<file path="config.mk">
export PLATFORM = asap7
export DESIGN_NAME = im_sched_flat
export DESIGN_NICKNAME = d
export VERILOG_FILES = /design/src/rtl/im_sched_pkg.sv /design/src/rtl/im_sched_if.sv /design/src/rtl/im_sched_rr_arb.sv /design/src/rtl/im_sched.sv /design/src/flat_wrapper.sv
export SDC_FILE = /design/constraint.sdc
export NUM_CORES = 1
export LEC_CHECK = 0
export BUFFER_PORTS_ARGS = -buffer_cell BUFx2_ASAP7_75t_R
export CAP_MARGIN = 15
export CORE_AREA = 1 1 5.1 5.3
export CORNER = BC
export DETAILED_ROUTE_END_ITERATION = 8
export DIE_AREA = 0 0 6.1 6.3
export PLACE_DENSITY = 0.79
export SLEW_MARGIN = 40
export SYNTH_ARGS = -nofsm -noshare
export SYNTH_HDL_FRONTEND = slang
export SYNTH_SLANG_ARGS = --single-unit
</file>
<file path="constraint.sdc">
# times in ps, capacitances in fF
create_clock -name clk -period 210 [get_ports clk]
set_clock_uncertainty 5 [all_clocks]
set_input_delay 42 -clock clk [delete_from_list [all_inputs] [get_ports clk]]
set_output_delay 42 -clock clk [all_outputs]
set_load 2 [all_outputs]
</file>
<file path="src/rtl/im_sched_pkg.sv">
// Shared types for the Clos input-module scheduler: CM state encoding and index widths.
package im_sched_pkg;

    typedef enum logic {
        CmFree = 1'b0,
        CmHeld = 1'b1
    } cm_state_e;

    // Index width with a floor of one bit so single-entry vectors still get a pointer.
    function automatic int unsigned idx_width(int unsigned n);
        return (n > 1) ? $clog2(n) : 1;
    endfunction

endpackage

</file>
<file path="src/rtl/im_sched_if.sv">
// Request/grant bundle between input ports and the IM scheduler.
// The cms reachability matrix exists only when CMS_MASK_EN is defined.
interface im_sched_if #(
    parameter int unsigned NN = 2,
    parameter int unsigned MN = 2,
    parameter int unsigned SN = 2
);
    logic [NN-1:0]         req;
    logic [NN-1:0][SN-1:0] deci;
    logic [NN-1:0]         eof;
`ifdef CMS_MASK_EN
    logic [MN-1:0][SN-1:0] cms;
`endif
    logic [MN-1:0][NN-1:0] cfg;
    logic [NN-1:0]         gnt;
    logic [MN-1:0]         busy;

`ifdef CMS_MASK_EN
    modport master (output req, deci, eof, cms, input cfg, gnt, busy);
    modport slave  (input req, deci, eof, cms, output cfg, gnt, busy);
`else
    modport master (output req, deci, eof, input cfg, gnt, busy);
    modport slave  (input req, deci, eof, output cfg, gnt, busy);
`endif

endinterface

</file>
<file path="src/rtl/im_sched_rr_arb.sv">
// Combinational N-way round-robin pick: first request at or after ptr, wrapping.
module im_sched_rr_arb
    import im_sched_pkg::*;
#(
    parameter int unsigned N = 2,
    localparam int unsigned PW = idx_width(N)
) (
    input  logic [N-1:0]  req,
    input  logic [PW-1:0] ptr,
    output logic [N-1:0]  gnt,
    output logic [PW-1:0] gnt_idx,
    output logic          any
);

    int unsigned j;

    always_comb begin
        gnt     = '0;
        gnt_idx = '0;
        any     = 1'b0;
        j       = 0;
        for (int unsigned i = 0; i < N; i++) begin
            j = 32'(ptr) + i;
            if (j >= N) j = j - N;
            if (!any && req[j]) begin
                any     = 1'b1;
                gnt[j]  = 1'b1;
                gnt_idx = PW'(j);
            end
        end
    end

endmodule

</file>
<file path="src/rtl/im_sched.sv">
// Clos input-module scheduler: one round-robin CM allocation per cycle, paths held until EoF.
// Optional CMS_MASK_EN restricts each CM to inputs whose decoded direction it can reach.
module im_sched
    import im_sched_pkg::*;
#(
    parameter int unsigned NN = 2,
    parameter int unsigned MN = 2,
    parameter int unsigned SN = 2
) (
    input logic      clk,
    input logic      rst_n,
    im_sched_if.slave bus
);

    localparam int unsigned PW = idx_width(NN);
    localparam int unsigned CW = idx_width(MN);

    cm_state_e             cm_state_q [MN];
    logic [MN-1:0][NN-1:0] cfg_q;
    logic [NN-1:0]         gnt_q;
    logic [PW-1:0]         ptr_q;

    logic [MN-1:0]         busy;
    logic [NN-1:0][MN-1:0] cm_ok;
    logic [NN-1:0]         elig;
    logic [NN-1:0]         rel;
    logic [NN-1:0]         pick_oh;
    logic [PW-1:0]         pick_idx;
    logic                  pick_any;
    logic [CW-1:0]         cm_idx;
    logic                  cm_found;

`ifndef CMS_MASK_EN
    logic unused_deci;
    assign unused_deci = ^bus.deci;
`endif

    // Eligibility uses registered state only, so a CM freed this cycle waits one cycle.
    always_comb begin
        busy  = '0;
        cm_ok = '0;
        elig  = '0;
        for (int unsigned m = 0; m < MN; m++) busy[m] = (cm_state_q[m] == CmHeld);
        for (int unsigned n = 0; n < NN; n++) begin
            for (int unsigned m = 0; m < MN; m++) begin
`ifdef CMS_MASK_EN
                cm_ok[n][m] = ~busy[m] & (|(bus.cms[m] & bus.deci[n]));
`else
                cm_ok[n][m] = ~busy[m];
`endif
            end
            elig[n] = bus.req[n] & ~gnt_q[n] & (|cm_ok[n]);
        end
        rel = bus.eof & gnt_q;
    end

    im_sched_rr_arb #(
        .N (NN)
    ) u_arb (
        .req     (elig),
        .ptr     (ptr_q),
        .gnt     (pick_oh),
        .gnt_idx (pick_idx),
        .any     (pick_any)
    );

    always_comb begin
        cm_idx   = '0;
        cm_found = 1'b0;
        for (int unsigned m = 0; m < MN; m++) begin
            if (!cm_found && cm_ok[pick_idx][m]) begin
                cm_idx   = CW'(m);
                cm_found = 1'b1;
            end
        end
    end

    always_ff @(posedge clk or negedge rst_n) begin
        if (!rst_n) begin
            for (int unsigned m = 0; m < MN; m++) cm_state_q[m] <= CmFree;
            cfg_q <= '0;
            gnt_q <= '0;
            ptr_q <= '0;
        end else begin
            for (int unsigned m = 0; m < MN; m++) begin
                if (cm_state_q[m] == CmHeld && (|(cfg_q[m] & rel))) begin
                    cm_state_q[m] <= CmFree;
                    cfg_q[m]      <= '0;
                end
            end
            // Granted input had gnt=0 and released inputs had gnt=1, so the masks never overlap.
            gnt_q <= (gnt_q & ~rel) | (pick_any ? pick_oh : '0);
            if (pick_any) begin
                cm_state_q[cm_idx] <= CmHeld;
                cfg_q[cm_idx]      <= pick_oh;
                ptr_q              <= (pick_idx == PW'(NN - 1)) ? '0 : pick_idx + PW'(1);
            end
        end
    end

    assign bus.cfg  = cfg_q;
    assign bus.gnt  = gnt_q;
    assign bus.busy = busy;

endmodule

</file>
<file path="src/flat_wrapper.sv">
// flat-port wrapper written by rule: the top's interface ports become plain ports
module im_sched_flat import im_sched_pkg::*;
#(
    parameter int unsigned NN = 2,
    parameter int unsigned MN = 2,
    parameter int unsigned SN = 2
)
  (clk, rst_n, bus_req, bus_deci, bus_eof, bus_cfg, bus_gnt, bus_busy);
  im_sched_if #(.NN(NN), .MN(MN), .SN(SN)) bus_i ();
  input logic clk;
  input logic rst_n;
  input wire logic [$bits(bus_i.req)-1:0] bus_req;
  input wire logic [$bits(bus_i.deci)-1:0] bus_deci;
  input wire logic [$bits(bus_i.eof)-1:0] bus_eof;
  output wire logic [$bits(bus_i.cfg)-1:0] bus_cfg;
  output wire logic [$bits(bus_i.gnt)-1:0] bus_gnt;
  output wire logic [$bits(bus_i.busy)-1:0] bus_busy;
  assign bus_i.req = bus_req;
  assign bus_i.deci = bus_deci;
  assign bus_i.eof = bus_eof;
  assign bus_cfg = bus_i.cfg;
  assign bus_gnt = bus_i.gnt;
  assign bus_busy = bus_i.busy;
  im_sched #(.NN(NN), .MN(MN), .SN(SN)) u_core (.clk(clk), .rst_n(rst_n), .bus(bus_i));
endmodule
</file>
# After elaboration in Yosys (flattened, before gate mapping)

Index checks and enable logic that the tools add are counted.

Add/sub/neg operators: 4
Muxes and demuxes: 32
Magnitude comparators: 11
Reductions and logical operators: 13
Bitwise logic cells: 17

Operators by type and width:

| cell                                                                   | count |
|---|---|
| 32-bit by 1-bit >= comparator with 1-bit output, second input constant | 2 |
| 32-bit by 2-bit < comparator with 1-bit output, second input constant  | 2 |
| 32-bit two-way mux                                                     | 2 |
| 1-bit two-way mux                                                      | 16 |
| 2-bit two-way mux                                                      | 8 |
| 2-bit bitwise AND                                                      | 4 |
| 1-bit logical AND                                                      | 8 |
| 2-bit bitwise OR                                                       | 3 |
| 2-bit OR reduction                                                     | 3 |
| 1-bit bitwise AND                                                      | 4 |
| 4-bit bitwise mux                                                      | 1 |
| 2-bit >= comparator, second input constant                             | 2 |
| 1-bit by 2-bit < comparator with 1-bit output, second input constant   | 2 |
| 4-bit two-way mux                                                      | 1 |
| 1-bit NOT                                                              | 4 |
| 1-bit demux with 1-bit select                                          | 3 |
| 1-bit by 2-bit subtractor with 3-bit output, second input constant     | 1 |
| 2-bit by 2-bit subtractor with 3-bit output, second input constant     | 1 |
| 1-bit by 1-bit adder with 2-bit output, second input constant          | 1 |
| 2-bit demux with 1-bit select                                          | 1 |
| 1-bit by 2-bit >= comparator with 1-bit output, second input constant  | 1 |
| 1-bit logical NOT                                                      | 2 |
| 2-bit by 1-bit < comparator with 1-bit output, second input constant   | 1 |
| 1-bit NOT with 2-bit output                                            | 1 |
| other kinds (3)                                                        | 3 |

Input port bits: 10
Output and inout port bits: 8
Bits in registers: 9
Word-level logic and storage cells: 83

# Depth between registers and ports, before layout

Gate-level depths: netlist of run 1.

Depth after elaboration: 22
Mapped depth: 5
Depth with buffers taken out: 4

# Modules after synthesis

Synthesis of run 1 repeated with hierarchy kept, for this count alone.

Cell total of the unflattened synthesis: 58
Area, all modules: 7.786 um^2

Modules (own cells, without submodules):

| module          | cells an instance | area an instance (um^2) | instances | seq. area each (um^2) |
|---|---|---|---|---|
| im_sched        | 53                | 7.319                   | 1         | 3.412 |
| im_sched_rr_arb | 5                 | 0.467                   | 1         | 0.000 |

# Least setup slack after synthesis of run 1

No wires, ideal clock.

Path kind: reg-to-reg
Start: register u_core.gnt_q[1], in the netlist u_core.bus.gnt[1]
End: register u_core.cfg_q, in the netlist u_core.bus.cfg[3]
Period minus slack after synthesis: 155.4 ps
Buffers on the path: 0
Cell stages (with the launch flop): 5
Arrival: 135.7 ps
Slack: 54.6 ps
Data required time: 190.3 ps
Library setup time: 14.7 ps
Path through: DFFASRHQNx1 AND2x2 OA211x2 NOR3x1 AO22x2

Cells in the longest elaborated chain, start to end: 11
Elaborated cells between the ends (all ways): 21
Those cells by class: mux: 11; bitwise: 6; reduce/logical: 4

Ends and longest elaborated chain:

| item                                                  | RTL line              | source |
|---|---|---|
| from (decl)                                           | im_sched.sv:20        | `logic [NN-1:0] gnt_q;` |
| from (signal assigned)                                | im_sched.sv:92        | `gnt_q <= (gnt_q & ~rel) \| (pick_any ? pick_oh : '0);` |
| 1-bit NOT                                             | im_sched.sv:52        | `elig[n] = bus.req[n] & ~gnt_q[n] & (\|cm_ok[n]);` |
| 1-bit bitwise AND (2 in series)                       | im_sched.sv:52        |  |
| 1-bit two-way mux (not written as such) (2 in series) | im_sched_rr_arb.sv:25 | `if (!any && req[j]) begin` |
| 1-bit two-way mux                                     | im_sched_rr_arb.sv:25 |  |
| 1-bit logical NOT                                     | im_sched_rr_arb.sv:25 |  |
| 1-bit logical AND                                     | im_sched_rr_arb.sv:25 |  |
| 2-bit two-way mux                                     | im_sched_rr_arb.sv:25 |  |
| 4-bit bitwise mux                                     | im_sched.sv:95        | `cfg_q[cm_idx] <= pick_oh;` |
| 4-bit two-way mux *                                   | im_sched.sv:93        | `if (pick_any) begin` |
| to (signal, indexed assignment)                       | im_sched.sv:95        |  |
| to (decl)                                             | im_sched.sv:19        | `logic [MN-1:0][NN-1:0] cfg_q;` |

Every way passes the cells marked *; elsewhere a longest branch is shown, timed or not. The select of a mux whose other input is x is not followed.
A chain may end at the register's enable or synchronous reset.

# Worst setup path in the final report of run 1

Start: register u_core.cm_state_q, in the netlist u_core.bus.busy[0]
End: output port bus_busy[0]

RTL lines:

| item                              | RTL line           | source |
|---|---|---|
| from (decl)                       | im_sched.sv:18     | `cm_state_e cm_state_q [MN];` |
| from (signal, indexed assignment) | im_sched.sv:87     | `cm_state_q[m] <= CmFree;` |
| from (signal, indexed assignment) | im_sched.sv:94     | `cm_state_q[cm_idx] <= CmHeld;` |
| to (decl)                         | flat_wrapper.sv:17 | `output wire logic [$bits(bus_i.busy)-1:0] bus_busy;` |

No word-level cell between the ends.

==> results of run 1 <==
==> flip-flops by register name, summed over array words and instances (netlist names) <==
| register | flops |
|---|---|
| u_core.ptr_q | 1 |
| u_core.bus.gnt | 2 |
| u_core.bus.cfg | 4 |
| u_core.bus.busy | 2 |
==> power groups by stage <==
stage               sequential [mW]  clock [mW]  combinational [mW]
CTS                           0.159      0.0493               0.203
finish                        0.159      0.0485               0.202
floorplan                     0.146           0               0.173
global route                  0.161      0.0527               0.210
global placement              0.159           0               0.201
detailed placement            0.160           0               0.203
==> kinds of logic after synthesis <==
group | after synthesis | synth area share
AOI/OAI and AO/OA | 19 | 0.307
buffers and inverters | 13 | 0.104
DFF | 9 | 0.466
other | 1 | 0.00598
and+or+nand+nor | 8 | 0.118
==> routing by layer <==
| layer | wire length, um | share of wire | vias to the layer above |
|---|---|---|---|
| M1 | - | - | 211 |
| M2 | 48 | 0.35 | 302 |
| M3 | 62 | 0.46 | 38 |
| M4 | 15 | 0.11 | 14 |
| M5 | 10 | 0.074 | 0 |
| M6 | 0 | 0 | 0 |
| M7 | 0 | 0 | - |
==> cells in the mapped netlist <==
library cell  instances
OA21x2                1
NOR2x1                1
INVx5                 1
NOR3x1                1
AND2x2                1
INVx1                 9
AOI22x1               1
OA211x2               4
INVx2                 2
OR2x2                 2
BUFx6f                1
AO22x2                2
TIEHIx1               1
AND2x4                1
AO21x2                1
AO21x1                3
OAI21x1               5
OA33x2                2
DFFASRHQNx1           9
AND4x1                2
==> worst reg2reg max path, stage delays in order (launching register included) <==
cell	delay (ps)
DFFASRHQNx1	60
AND2x2	28
OA211x2	27
NOR3x1	12
AO22x2	19
==> how the worst max path moves through the flow <==
stage,startpoint,depth (start not counted),endpoint
floorplan,u_core.bus.gnt[1],4,u_core.bus.cfg[3]
global placement,u_core.bus.gnt[1],4,u_core.bus.cfg[3]
detailed placement,u_core.bus.gnt[1],4,u_core.bus.cfg[3]
CTS,u_core.bus.busy[0],2,bus_busy[0]
global route,u_core.bus.busy[0],2,bus_busy[0]
finish,u_core.bus.busy[0],2,bus_busy[0]
==> cell type report <==
type / instances / area (sq um)
well taps: 30 / 0.875
fillers: 93 / 6.77
tie cells: 9 / 0.394
clock buffers: 4 / 0.292
repair buffers: 13 / 0.948
flip-flops and latches: 9 / 3.41
inverters: 12 / 0.612
multi-input cells: 27 / 3.11
==> stage by stage <==
stage / area, sq um / util
after CTS: 9.64 / 0.588
after detailed placement: 9.35 / 0.570
final: 9.64 / 0.588
after floorplan: 7.67 / -
after global placement: 9.35 / 0.570
after global routing: 9.64 / 0.588
==> impl_metrics.json, run 1 <==
{
  "cts.hold.buffers_added": 0,
  "diodes": 0,
  "fin_setup_tns_ps": 0,
  "p_int_uw": 244,
  "critical_path.slowest_cell": "DFFASRHQNx1",
  "r2r-start": "u_core.bus.gnt[1]",
  "vias_per_cell": 5.43,
  "rrSetupSlack_ps": 47,
  "finalNetCount": 85,
  "core-area_sq_um": 16.4,
  "max_freq_mhz": 5770,
  "status": "finished, final reports clean",
  "hold_class": "input port to async pin",
  "stdcell_count": 104,
  "boundaryPins": 18,
  "arrival_ps": 126,
  "worstSkewPairLatency_ps": 29,
  "ir_worst_vdd_v": 0.00937,
  "grt_usage": 0.0504,
  "numCtsBuffers": 3,
  "clockBufferDepth": 2,
  "powerDensity_nw_per_um2": 42500,
  "cp_max_fo": 7,
  "cp_num_buf_inv": 2,
  "yosys_warnings": 1,
  "first_iter_violations": 5,
  "maxCapViolations": 0,
  "start_util": 0.446,
  "comb_power_share": 0.493,
  "synth-seq-cells": 9,
  "required_ps": 163,
  "layout_setup_ws_ps": 36.6,
  "avgSynthCellArea_sq_um": 0.146,
  "relSlewSlack": 0.797,
  "use_m2": 0.105,
  "end_kind": "output pin",
  "syn-cell-area_sq_um": 7.32,
  "maxSlewViolCount": 0,
  "period_share": 0.826,
  "num_vias": 565,
  "path_class": "flop to output pin",
  "place_congestion": 0.469,
  "p_sw_uw": 165,
  "ys_seq_area_frac": 0.466,
  "drtAntennaViolNets": 0,
  "die_area_sq_um": 38.4,
  "holdWs_ps": 5.56,
  "grt_first_pass_wirelength_um": 227,
  "layout_min_cycle_time_ps": 173,
  "switching_share": 0.403,
  "wl_um": 136,
  "r2r_end": "u_core.bus.cfg[3]",
  "seqPwrFrac": 0.389,
  "grt_most_used_layer": "M2",
  "hold_viol": 0,
  "root_buffer": "BUFx2",
  "drc": 0,
  "area_delta_synth_final_pct": 31.7,
  "use_m4": 0.0287,
  "post_cts_resized": 0,
  "htree_levels": 1,
  "core.rowCount": 15,
  "final_common_cell": "BUFx2",
  "synth_cell_types": 20,
  "cts_setup_buffers": 0,
  "cts_tree": "built",
  "pre_cts_ws_ps": 49.4,
  "critPathTopFamily": "flip-flops",
  "synth_top_area_frac": 0.466,
  "grt_remaining_overflow": 0,
  "ff2ff_path_depth": 4,
  "dp_hpwl_um": 113,
  "worst_slew_pin_slew_ps": 65.1,
  "cts.sinks": 9,
  "p_clk_frac": 0.118,
  "grt_pass1_vias": 525,
  "finalPower_uw": 409,
  "synth_top_cell_by_area": "DFFASRHQNx1",
  "start_kind": "flop",
  "die_x_um": 6.10,
  "io_buffer_count": 13,
  "wl_per_cell_um": 1.31,
  "die_h_um": 6.30,
  "yosys-top-cells-area": "DFFASRHQNx1, OAI21x1, OA211x2",
  "placed_cells": 100,
  "setup_violations": 0,
  "drt-pass1-iter-count": 2,
  "drive_gt1_frac": 0.459,
  "slowest_delay_ps": 66,
  "clkTransAtPathRegs_ps": 13,
  "grt_max_degree": 10,
  "use_m3": 0.0806,
  "most-common-layout-cells": "BUFx2, INVx1, DFFASRHQNx1, TIEHIx1, OAI21x1",
  "synthCells": 50,
  "rsz0062_at_grt": "no",
  "cp_cell_sequence": "INVx5 > BUFx2",
  "leakagePower_nw": 4.13
}
(Power assumes the default switching activity.)
==> run 2, diff against run 1 <==
Clock period 210 ps to 160 ps, I/O delays scaled along.
==> run 2 against run 1 <==
Effect of this change:
- worst hold slack better by 0.56 ps
- die area did not move
- non-clock buffer count grew 7
- critical path depth rose by 3
- largest cell class unchanged
- combinational power up 65%
- sequential power grew 24%
- largest power group unchanged
==> impl_metrics.json, run 2 (synthesis results as in run 1) <==
{
  "fin_setup_tns_ps": 0,
  "area_delta_synth_final_pct": 42.0,
  "place_congestion": 0.464,
  "holdWs_ps": 6.12,
  "leakagePower_nw": 4.84,
  "start_util": 0.446,
  "drtAntennaViolNets": 0,
  "grt_first_pass_wirelength_um": 251,
  "drc": 0,
  "die_area_sq_um": 38.4,
  "cp_cell_sequence": "BUFx3 > AOI22x1 > OR2x2 > OA211x2 > AO21x2",
  "die_h_um": 6.30,
  "start_kind": "flop",
  "core-area_sq_um": 16.4,
  "hold_class": "input port to flop",
  "end_kind": "flop",
  "relSlewSlack": 0.837,
  "htree_levels": 1,
  "io_buffer_count": 13,
  "largest_register_ffs": 4,
  "wl_per_cell_um": 1.31,
  "worstSetupStartpoint": "u_core.bus.gnt[0]",
  "grt_max_degree": 10,
  "layout_setup_ws_ps": 3.10,
  "first_iter_violations": 8,
  "die_x_um": 6.10,
  "critical_path.slowest_cell": "DFFASRHQNx1",
  "maxCapViolations": 0,
  "slowest_delay_ps": 53,
  "wl_um": 145,
  "clkTransAtPathRegs_ps": 13,
  "rsz0062_at_grt": "no",
  "drt-pass1-iter-count": 4,
  "num_vias": 582,
  "hold_viol": 0,
  "rrSetupSlack_ps": 3,
  "clockBufferDepth": 2,
  "arrival_ps": 177,
  "pre_cts_ws_ps": 6.87,
  "period_share": 0.981,
  "fillers": 85,
  "grt_pass1_vias": 587,
  "layout_min_cycle_time_ps": 157,
  "max_freq_mhz": 6370,
  "finalNetCount": 92,
  "r2r-start": "u_core.bus.gnt[0]",
  "cp_max_fo": 4,
  "grt_usage": 0.0533,
  "cts_tree": "built",
  "path_class": "flop to flop",
  "holdPathStages": 2,
  "grt_remaining_overflow": 0,
  "most-common-layout-cells": "BUFx2, DFFASRHQNx1, TIEHIx1",
  "setup_violations": 0,
  "finalCoreUtilization": 0.634,
  "numCtsBuffers": 3,
  "worstSkewPairLatency_ps": 28,
  "wl_m4_um": 15,
  "route.layer.m2.wl_um": 50,
  "final_common_cell": "BUFx2",
  "core.rowCount": 15,
  "boundaryPins": 18,
  "ff2ff_path_depth": 5,
  "maxSlewViolCount": 0,
  "status": "finished, final reports clean",
  "required_ps": 180,
  "dp_hpwl_um": 115,
  "holdPathEnd": "u_core.bus.gnt[0]",
  "r2r_end": "u_core.bus.cfg[0]",
  "root_buffer": "BUFx2",
  "cts.sinks": 9,
  "powerDensity_nw_per_um2": 57100,
  "worst_slew_pin_slew_ps": 52.2,
  "hold_start": "bus_eof[0]",
  "drive_gt1_frac": 0.519,
  "m3_length_um": 74,
  "ir_worst_vdd_v": 0.0126,
  "diodes": 0,
  "vias_per_cell": 5.24
}
[run 2: changes by cell type in the layout (fill, tap and decap cells not counted), sizes merged]
cell  change
BUF       +7
[run 2: per-stage QoR]
| stage | total power [mW] | cell area, sq um | std cells |
|---|---|---|---|
| finish | 0.594 | 10.4 | 111 |
| global route | 0.612 | 10.4 | 111 |
| CTS | 0.580 | 10.2 | 110 |
| detailed placement | 0.501 | 9.67 | 103 |
| global placement | 0.498 | 9.67 | 103 |
| floorplan | 0.419 | 7.67 | 58 |
[run 2: per-layer routing]
metal / GRT usage / vias up / share of wire
M1: - / 225 / -
M2: 0.113 / 309 / 0.34
M3: 0.102 / 36 / 0.51
M4: 0.0252 / 12 / 0.10
M5: 0.0229 / 0 / 0.034
M6: 0 / 0 / 0
M7: 0 / - / 0
[run 2: power breakdown]
group	leakage [nW]	switching, mW	total, mW	internal (mW)
logic	3.62	0.153	0.334	0.181
clock network	0.174	0.0293	0.0624	0.0331
registers	1.05	0.0477	0.197	0.149
total	4.84	0.230	0.594	0.363
[run 2: worst max path at each step]
stage | to | slack [ps] | cells after the start
global placement | u_core.bus.cfg[3] | 8 | 4
detailed placement | u_core.bus.cfg[3] | 7 | 4
CTS | bus_gnt[0] | 3 | 3
global route | bus_gnt[0] | 0.4 | 3
finish | u_core.bus.cfg[0] | 3 | 5
floorplan | u_core.bus.cfg[3] | 5 | 4
[run 2: critical path, delay by kind of cell (launching register included)]
family                 cells  cell delay [ps]
AO/OA/AOI/OAI              3               54
buffers and inverters      1               19
flip-flops                 1               53
AND/OR/NAND/NOR            1               22
[run 2: what timing repair did]
action / CTS / global route
gates resized for setup: 2 / 2
setup endpoints to repair: 1 / 2
hold buffers: 1 / 0
hold endpoints to repair: 9 / 0
setup buffers: 2 / 1
[run 2: cell type report]
cell class	count	area [sq um]	area share
timing repair buffer	20	1.68	0.161
inverter	12	0.642	0.0617
tap	30	0.875	0.0842
sequential	9	3.41	0.328
multi-input combinational	27	3.11	0.299
tie	9	0.394	0.0379
clock buffer	4	0.292	0.0281
==> run 3, diff against run 2 <==
Settings changed: ABC_AREA set to 1, CORE_AREA 1 1 5.1 5.3 to not set, CORE_UTILIZATION set to 51, DIE_AREA 0 0 6.1 6.3 to not set, PLACE_DENSITY 0.79 to 0.86.
==> run 3 against run 2 <==
Effect of this change:
- via count increased by 1.7%
- combinational power up 4%
- count of clock-buffer cells in the layout unchanged
- largest power group unchanged
- highest routed layer unchanged
==> impl_metrics.json, run 3 <==
{
  "synth_commonest_cells": "NAND2x1, OAI21x1, DFFASRHQNx1, INVx1",
  "finalNetCount": 102,
  "die_x_um": 6.05,
  "avgSynthCellArea_sq_um": 0.135,
  "die_h_um": 6.05,
  "syn-cell-area_sq_um": 8.37,
  "synth_cell_types": 14,
  "worst_slew_pin_slew_ps": 42.5,
  "grt_pass1_vias": 583,
  "place_congestion": 0.483,
  "numCtsBuffers": 3,
  "powerDensity_nw_per_um2": 55300,
  "ys_seq_area_frac": 0.408,
  "cts.sinks": 9,
  "period_share": 0.957,
  "ir_worst_vdd_v": 0.0118,
  "core.rowCount": 14,
  "synth_top_cell_by_area": "DFFASRHQNx1",
  "final-seq-area_sq_um": 3.41,
  "cp_max_fo": 5,
  "vias_per_cell": 4.97,
  "wl_per_cell_um": 1.17,
  "grt_usage": 0.0548,
  "synthCells": 62,
  "cp_cell_sequence": "BUFx3 > NOR2x2 > INVx2 > NAND2x1 > OAI21x1 > NAND2x1 > OAI21x1",
  "synth-compound-area-share": 0.230,
  "final_common_cell": "BUFx2",
  "synth_simple_gate_area_frac": 0.258,
  "synth_comb_area_leader": "simple AND/OR/NAND/NOR gates",
  "start_util": 0.554,
  "finalPower_uw": 612,
  "most-common-layout-cells": "BUFx2, NAND2x1, OAI21x1",
  "synth-xor-area-share": 0,
  "drt-pass1-iter-count": 2,
  "rsz0062_at_grt": "no",
  "area_delta_synth_final_pct": 32.2,
  "yosys-top-cells-area": "DFFASRHQNx1, OAI21x1, NAND2x1",
  "root_buffer": "BUFx2",
  "die_area_sq_um": 36.6,
  "cp_num_buf_inv": 2,
  "fillers": 92,
  "relSlewSlack": 0.867,
  "num_vias": 592,
  "io_buffer_count": 13,
  "worstSkewPairLatency_ps": 28,
  "maxCapViolations": 0,
  "multi_input_area_sq_um": 4.08,
  "status": "finished, final reports clean",
  "path_class": "flop to flop",
  "grt_max_degree": 10,
  "synth_ff_type": "DFFASRHQNx1",
  "end_kind": "flop",
  "wl_m4_um": 11,
  "slowest_delay_ps": 44,
  "layout_min_cycle_time_ps": 153,
  "yosys.area_share.adder": 0,
  "drtAntennaViolNets": 0,
  "leakagePower_nw": 4.89,
  "setup_violations": 0,
  "diodes": 0,
  "yosys_warnings": 1,
  "fin_setup_tns_ps": 0,
  "htree_levels": 1,
  "m3_length_um": 72,
  "route.layer.m2.wl_um": 47,
  "start_kind": "flop",
  "clockBufferDepth": 2,
  "critPathTopFamily": "flip-flops",
  "synth-seq-cells": 9,
  "required_ps": 169,
  "async_flop_share": 1.00,
  "pre_cts_ws_ps": 9.21,
  "core-area_sq_um": 15.1,
  "maxSlewViolCount": 0,
  "grt_remaining_overflow": 0,
  "boundaryPins": 18,
  "grt_first_pass_wirelength_um": 239,
  "hold_class": "input port to flop",
  "drc": 0,
  "dp_hpwl_um": 123,
  "hold_viol": 0,
  "first_iter_violations": 4,
  "clkTransAtPathRegs_ps": 13,
  "synth_top_area_frac": 0.408,
  "max_freq_mhz": 6530,
  "wl_um": 139,
  "largest_register_ffs": 4,
  "drive_gt1_frac": 0.341,
  "cts_tree": "built",
  "critical_path.slowest_cell": "DFFASRHQNx1",
  "layout_setup_ws_ps": 6.93,
  "arrival_ps": 162
}
## run 3: per-layer routing
| metal | GRT usage | part of all wire |
|---|---|---|
| M5 | 0.0307 | 0.050 |
| M7 | 0 | 0 |
| M4 | 0.0191 | 0.079 |
| M6 | 0 | 0 |
| M2 | 0.109 | 0.34 |
| M3 | 0.111 | 0.52 |
## run 3: stage by stage
stage | util | hold WS (ps) | instance area (sq um) | instances
after floorplan | - | 10.1 | 8.72 | 70
after global placement | 0.696 | 32.0 | 10.5 | 112
after detailed placement | 0.696 | 31.9 | 10.5 | 112
after CTS | 0.726 | 4.33 | 11.0 | 118
after global routing | 0.733 | 4.47 | 11.1 | 119
final | 0.733 | 4.04 | 11.1 | 119
## run 3: what timing repair did
item / in CTS / in global routing
hold buffers: 1 / 0
setup endpoints to repair: 1 / 3
hold endpoints to repair: 9 / 0
pin swaps: 0 / 1
setup buffers: 1 / 1
gates resized for setup: 0 / 1
## run 3: kinds of logic (layout without fill, tap and decap cells)
kind of cell / count (synthesis) / in the layout
other cells: 1 / 9
compound gates: 16 / 16
buf+inv: 15 / 36
flops: 9 / 9
simple gates: 21 / 21
## run 3: final cells by class
class / instances / share of cell area
Inverter: 14 / 0.0632
Tap cell: 28 / 0.0738
Sequential cell: 9 / 0.308
Timing Repair Buffer: 18 / 0.124
Multi-Input combinational cell: 37 / 0.369
Tie cell: 9 / 0.0356
Clock buffer: 4 / 0.0264
## run 3: path summary, 6_finish.rpt
kind	from	to	slack [ps]	depth (start not counted)
worst max-delay path	u_core.bus.busy[0]	u_core.bus.cfg[3]	7	7
worst min-delay path	bus_eof[0]	u_core.bus.gnt[0]	4	2
worst min register to register	u_core.bus.cfg[1]	u_core.bus.cfg[1]	37	1
worst max register to register	u_core.bus.busy[0]	u_core.bus.cfg[3]	7	7
max in group asynchronous	rst_n	u_core.bus.busy[1]	132	2
min in group asynchronous	rst_n	u_core.bus.cfg[1]	7	2
## run 3: where the power goes
group | total (mW) | internal, mW | switching, mW
registers | 0.203 | 0.151 | 0.0519
clock network | 0.0620 | 0.0330 | 0.0290
logic | 0.347 | 0.136 | 0.211
total | 0.612 | 0.320 | 0.292
